--- src/rtl/bennett_phase_clock.sv ---
// rtl/bennett_phase_clock.sv - Bennett-clocking cumulative phase generator
module bennett_phase_clock #(
    parameter int PHASES = 10,
    parameter int HOLD   = 0
) (
    input  logic              clk,
    input  logic              reset,
    output logic [PHASES-1:0] clkp,
    output logic              Mclk,
    output logic              instFlag
);

    // One Bennett cycle: IDLE, PHASES forward steps, HOLD dwell steps, PHASES reverse steps
    localparam int L  = 2 * PHASES + HOLD + 1;
    localparam int CW = $clog2(L);

    localparam logic [CW-1:0] C_LAST      = CW'(L - 1);
    localparam logic [CW-1:0] C_FWD_END   = CW'(PHASES);
    localparam logic [CW-1:0] C_DWELL_END = CW'(PHASES + HOLD);
    // In REV the number of asserted phases is C_REV_BASE - c
    localparam logic [CW-1:0] C_REV_BASE  = CW'(2 * PHASES + HOLD);

    logic [CW-1:0]     c_q, c_d;
    logic [CW-1:0]     ones;
    logic [PHASES-1:0] clkp_q, clkp_d;
    logic              mclk_q, mclk_d;
    logic              inst_q, inst_d;

    // Next step count: free-running modulo-L counter
    always_comb begin
        c_d = c_q + 1'b1;
        if (c_q == C_LAST) begin
            c_d = '0;
        end
    end

    // Decode the next count so the registered outputs line up with c in the same cycle
    always_comb begin
        ones = '0;
        if (c_d <= C_FWD_END) begin
            ones = c_d;
        end else if (c_d <= C_DWELL_END) begin
            ones = C_FWD_END;
        end else begin
            ones = C_REV_BASE - c_d;
        end
        clkp_d = '0;
        for (int i = 0; i < PHASES; i++) begin
            clkp_d[i] = (CW'(i) < ones);
        end
        mclk_d = (c_d > C_FWD_END);
        inst_d = (c_d == '0);
    end

    // State and output registers; reset aborts straight to IDLE with no retract
    always_ff @(posedge clk) begin
        if (reset) begin
            c_q    <= '0;
            clkp_q <= '0;
            mclk_q <= 1'b0;
            inst_q <= 1'b1;
        end else begin
            c_q    <= c_d;
            clkp_q <= clkp_d;
            mclk_q <= mclk_d;
            inst_q <= inst_d;
        end
    end

    assign clkp     = clkp_q;
    assign Mclk     = mclk_q;
    assign instFlag = inst_q;

endmodule

--- config.mk ---
export PLATFORM = asap7
export DESIGN_NAME = bennett_phase_clock
export DESIGN_NICKNAME = d
export VERILOG_FILES = /design/src/rtl/bennett_phase_clock.sv
export SDC_FILE = /design/constraint.sdc
export NUM_CORES = 1
export LEC_CHECK = 0
export BUFFER_PORTS_ARGS = -buffer_cell BUFx2_ASAP7_75t_R
export CORE_ASPECT_RATIO = 0.75
export CORE_MARGIN = 1.5
export CORE_UTILIZATION = 56
export CORNER = WC
export CTS_CLUSTER_DIAMETER = 40
export DETAILED_ROUTE_END_ITERATION = 16
export PLACE_DENSITY = 0.78
export REMOVE_ABC_BUFFERS = 1
export SLEW_MARGIN = 15
export SYNTH_ARGS = -nofsm -noshare
export SYNTH_HDL_FRONTEND = slang
export SYNTH_SLANG_ARGS = --single-unit
--- constraint.sdc ---
# times in ps, capacitances in fF
create_clock -name clk -period 400 [get_ports clk]
set_input_delay 40 -clock clk [delete_from_list [all_inputs] [get_ports clk]]
set_output_delay 40 -clock clk [all_outputs]
set_load 2 [all_outputs]
# --- Word level (Yosys, flattened, before mapping) ---
# Index checks and enable logic that the tools add are counted.
word_totals:
  register_bits: 17
  inputBits: 2
  output_inout_bits: 12
  wordCells: 22
op_classes:
  add_sub_neg: 2
  order_cmp: 12
  eq_ne: 1
  n_mux: 2
  reduce_logical: 1
ops:
  columns: ["op", "n"]
  rows:
  - ["3-bit by 5-bit < comparator with 1-bit output, first input constant", 4]
  - ["1-bit by 5-bit < comparator with 1-bit output, first input constant", 2]
  - ["2-bit by 5-bit < comparator with 1-bit output, first input constant", 2]
  - ["4-bit by 5-bit < comparator with 1-bit output, first input constant", 2]
  - ["5-bit two-way mux", 2]
  - ["5-bit by 1-bit adder with 5-bit output, second input constant", 1]
  - ["5-bit equality test, second input constant", 1]
  - ["5-bit by 4-bit greater-than comparator with 1-bit output, second input constant", 1]
  - ["5-bit by 4-bit <= comparator with 1-bit output, second input constant", 1]
  - ["5-bit zero test", 1]
  - ["5-bit subtractor, first input constant", 1]

# --- Longest topological paths before layout ---
depth:
  depth_word: 5
  ltp_mapped: 6
  ltp_nobuf: 4

# --- Least setup slack after synthesis ---
# No wires, ideal clock.
synth_path:
  kind: "flip-flop to flip-flop"
  startpoint: "register c_q[2]"
  endpoint: "register mclk_q, in the netlist Mclk"
  setup_time_ps: 7.9
  arrival_ps: 345.1
  required_time_ps: 392.1
  slack_ps: 47.0
  stages_incl_launch_ff: 7
  n_path_buf: 2
  period_less_slack_ps: 353.0
  cell_sequence: "DFFHQNx1 BUFx6f OR3x2 OR2x2 OA21x2 OA211x2 BUFx6f"
synth_via:
  elab_chain_len: 3
  elab_cells_between_ends: 4
  classes_between: "add/sub (1); order compare (1); eq/ne (1); mux (1)"
synth_rtl:
  columns: ["element", "line_no", "rtl"]
  rows:
  - ["start, declared", "23", "logic [CW-1:0] c_q, c_d;"]
  - ["start signal, assigned", "58", "c_q <= '0;"]
  - ["start signal, assigned", "63", "c_q <= c_d;"]
  - ["5-bit by 1-bit adder with 5-bit output / 5-bit equality test (equally long branches)", "31, 32", null]
  - ["5-bit two-way mux (*)", "32", "if (c_q == C_LAST) begin"]
  - ["5-bit by 4-bit greater-than comparator with 1-bit output (*)", "51", "mclk_d = (c_d > C_FWD_END);"]
  - ["end signal, assigned", "65", "mclk_q <= mclk_d;"]
  - ["end, declared", "26", "logic mclk_q, mclk_d;"]
# Mark *: on every way between the ends. The rest lies on a longest branch, timed or not.
# A chain may end at the register's enable or synchronous reset.

# --- Final worst setup path ---
layout_path:
  startpoint: "register c_q[1]"
  endpoint: "register clkp_q[7], in the netlist clkp[7]"
layout_via:
  elab_chain_len: 5
  elab_cells_between_ends: 7
  classes_between: "add/sub (2); order compare (2); eq/ne (1); mux (2)"
layout_rtl:
  columns: ["element", "line_no", "rtl"]
  rows:
  - ["5-bit by 1-bit adder with 5-bit output / 5-bit equality test (equally long branches)", "31, 32", null]
  - ["5-bit two-way mux (*)", "32", null]
  - ["5-bit subtractor / 5-bit by 4-bit <= comparator with 1-bit output (equally long branches)", "45, 40, 42", null]
  - ["5-bit two-way mux (*)", "40", "if (c_d <= C_FWD_END) begin"]
  - ["3-bit by 5-bit < comparator with 1-bit output (*)", "49", "clkp_d[i] = (CW'(i) < ones);"]
  - ["end signal, assigned", "64", "clkp_q <= clkp_d;"]
  - ["end, declared", "25", "logic [PHASES-1:0] clkp_q, clkp_d;"]
# Marks and branches as above.

==> impl_metrics.csv <==
group,metric,value,unit
outcome,status,"finished clean",
layout,final_layout_size_suffix_gt1_frac,0.3387,
global_routing,grt_max_degree,17,
cts,clkSlewWorstSetupHoldPaths,45,ps
cts,cts_tree,"built",
timing,clock.fmax,3025,MHz
cts,cts_buffer_depth,2,
power,switching_share,0.2640,
logic_synthesis,synthCells,112,
global_routing,m2_usage,0.08968,
worst_setup_path,r2r_setup_slack,69,ps
floorplanning,initial_core_util,0.5858,
routing,m4RoutedLength,25,um
power,power.share.clock,0.264,
timing,report.final.slew_viol_count,0,
global_routing,grt_util_m3,0.09289,
worst_setup_path,crit_chain,"BUFx2 -> NOR2x1 -> OA21x2 -> OR3x1 -> INVx1",
timing,rsz0062_at_grt,"no",
floorplanning,ios,14,
routing,wl_m3,103,um
timing,worstMarginPinSlew,106.8,ps
cts,insertion_delay,66,ps
worst_setup_path,path_max_fanout,14,
routing,drc,0,
routing,vias,973,
worst_setup_path,cp-startpoint,"c_q[1]$_SDFF_PP0_",
worst_hold_path,holdCritPathClass,"in2reg",
routing,drt_first_pass_iters,2,
timing,slew_headroom,0.6663,
power,power_frac_comb,0.181,
cts,ctsHtreeMaxLevel,1,
worst_setup_path,rr_worst_depth,5,
routing,postRouteAntennaNets,0,
power,power_frac_seq,0.555,
worst_setup_path,reg2reg_from,"c_q[1]$_SDFF_PP0_",
worst_setup_path,crit_buf_inv,2,
global_routing,grt_pass1_wl,356,um
power,p_int,0.00005546,W
logic_synthesis,synth_top_area_frac,0.3757,
worst_setup_path,end_kind,"flip-flop",
global_routing,grt-ovfl-total,0,
timing,fin_crit_sh,0.8265,
place,postPlaceCellArea,14.38,um^2
routing,avgViaCountPerCell,6.318,
timing,finalSetupTns,0,ps
place,port_buffers,13,
routing,drt_iter0_drc,12,
floorplanning,die-width,8.605,um
timing,finalClockSkew,4.702,ps
logic_synthesis,avgSynthCellArea,0.1178,um^2
global_routing,top_usage_layer,"M3",
power,switchingPower,0.00001997,W
floorplanning,coreArea,22.53,um^2
logic_synthesis,ys_seq_area_frac,0.3757,
cts,numCtsBuffers,3,
worst_setup_path,critPathLaunchType,"flip-flop",
power,p_per_area,5130,mW/mm^2
global_routing,grt_pass1_vias,847,
logic_synthesis,synth_largest_area_cell,"DFFHQNx1",
routing,wl_m2,79,um
logic_synthesis,synth_warnings,1,
worst_setup_path,criticalPathCategory,"reg2reg",
flow_run,drv_cap,0,
logic_synthesis,synthTopCellsByArea,"DFFHQNx1, AO21x1, INVx1",
timing,setup_violations,0,
floorplanning,die_area,61.99,um^2
power,p_leak,185.8,nW
routing,wirelength,214,um
worst_setup_path,cp_slowest_cell,"DFFHQNx1",
cts,clockRootBuffer,"BUFx2",
power,ir_worst_vdd,2.925,mV
worst_hold_path,min_from,"reset",
layout,num-nets-final,127,
worst_setup_path,cpLargestDelayFamily,"flip-flops",
logic_synthesis,yosysUniqueCellTypes,21,
worst_setup_path,required,447,ps
global_routing,globalRouteTotalUtil,0.04438,
global_routing,grt_use_m4,0.01990,
timing,finalHoldViolations,0,
worst_setup_path,cpPeakStageDelay,93,ps
logic_synthesis,syn_area,13.20,um^2
cts,numClockSinks,17,
worst_setup_path,timing.rr.end,"clkp[7]$_SDFF_PP0_",
layout,syn2layout_area_growth,11.71,%
place,gp_congestion,0.4816,
layout,diodes,0,
timing,fin_crit,330.6,ps
floorplanning,rows,15,
floorplanning,die_h,7.204,um
logic_synthesis,synth-seq-cells,17,
layout,final_area,14.74,um^2
routing,wl_per_cell,1.390,um
worst_setup_path,crit_end,"clkp[7]$_SDFF_PP0_",
worst_setup_path,worstPathArrival,378,ps
place,hpwlAfterDp,161.3,um
worst_setup_path,cp.depth,5,
worst reg2reg max path, stage delays in order (launching register included):
cell,delay [ps]
DFFHQNx1,93
BUFx2,69
NOR2x1,47
OA21x2,45
OR3x1,44
INVx1,13
worst min path at each step:
stage                              end  slack, ps  cells past startpoint
detailed placement  clkp[0]$_SDFF_PP0_         74                      2
CTS                 clkp[0]$_SDFF_PP0_         18                      3
global placement    clkp[0]$_SDFF_PP0_         74                      2
global route        clkp[0]$_SDFF_PP0_         18                      3
finish              clkp[0]$_SDFF_PP0_         19                      3
floorplan           clkp[0]$_SDFF_PP0_         31                      1
area by class of cell:
cell class              instances  area [um^2]
fillers                       117        7.786
multi-input cells              63        6.240
inverters                      19       0.8311
well taps                      30       0.8748
flip-flops and latches         17        4.957
clock buffers                   4       0.2916
repair buffers                 21        1.545
cells in the final DEF (no fill, tap or decap), drive strengths merged:
| master | n |
|---|---|
| INV | 19 |
| AND2 | 1 |
| AOI22 | 1 |
| XOR2 | 1 |
| NOR2 | 4 |
| OA21 | 6 |
| OAI21 | 2 |
| AO21 | 14 |
| BUF | 25 |
| AOI211 | 1 |
| AND4 | 4 |
| AOI21 | 3 |
| OR4 | 2 |
| OA211 | 6 |
| NAND2 | 5 |
| OR2 | 2 |
| DFFHQN | 17 |
| AND3 | 5 |
| OR3 | 6 |
routing by layer:
metal	part of all wire	up-vias
M7	0	-
M1	-	391
M4	0.12	13
M2	0.37	499
M3	0.48	70
M6	0	0
M5	0.023	0
through the flow:
stage | util | setup slack, ps | power [W] | hold WS (ps) | std cells
3_5_place_dp | 0.6382 | 73.61 | 0.00005714 | 74.15 | 149
4_1_cts | 0.6544 | 71.13 | 0.00007586 | 17.78 | 154
3_3_place_gp | 0.6382 | 79.59 | 0.00005705 | 73.71 | 149
6_report | 0.6544 | 69.39 | 0.00007562 | 19.33 | 154
2_1_floorplan | - | 21.51 | 0.00005407 | 31.32 | 99
5_1_grt | 0.6544 | 58.74 | 0.00007781 | 17.59 | 154
sequential cells by signal, summed over array words and instances (netlist names):
register	flops
clkp	10
c_q	5
Mclk	1
instFlag	1
power groups by stage:
stage	clock [W]	sequential (W)	combinational (W)
CTS	0.0000202	0.0000420	0.0000137
global placement	0	0.0000436	0.0000135
floorplan	0	0.0000450	0.00000904
detailed placement	0	0.0000436	0.0000135
finish	0.0000199	0.0000420	0.0000137
global route	0.0000215	0.0000420	0.0000143
cells in the mapped netlist (all sizes together):
library cell,count
AND2,1
AND3,5
AND4,4
AO21,14
AOI21,3
AOI211,1
AOI22,1
BUF,13
DFFHQN,17
INV,19
NAND2,5
NOR2,4
OA21,6
OA211,6
OAI21,2
OR2,2
OR3,6
OR4,2
XOR2,1
logic make-up (layout without fill, tap and decap cells):
family,after synthesis,in the layout,share of synthesized area
compound gates,33,33,0.2608
xor+xnor,1,1,0.01215
buf+inv,32,44,0.1514
flops,17,17,0.3757
simple gates,29,29,0.2000
repair_timing:
item                      4_1_cts  5_1_grt
hold buffers                    1        0
gates resized for setup         0        0
hold endpoints to repair        2        0
setup buffers                   0        0
Note: power is estimated with default switching activity, not from simulation.
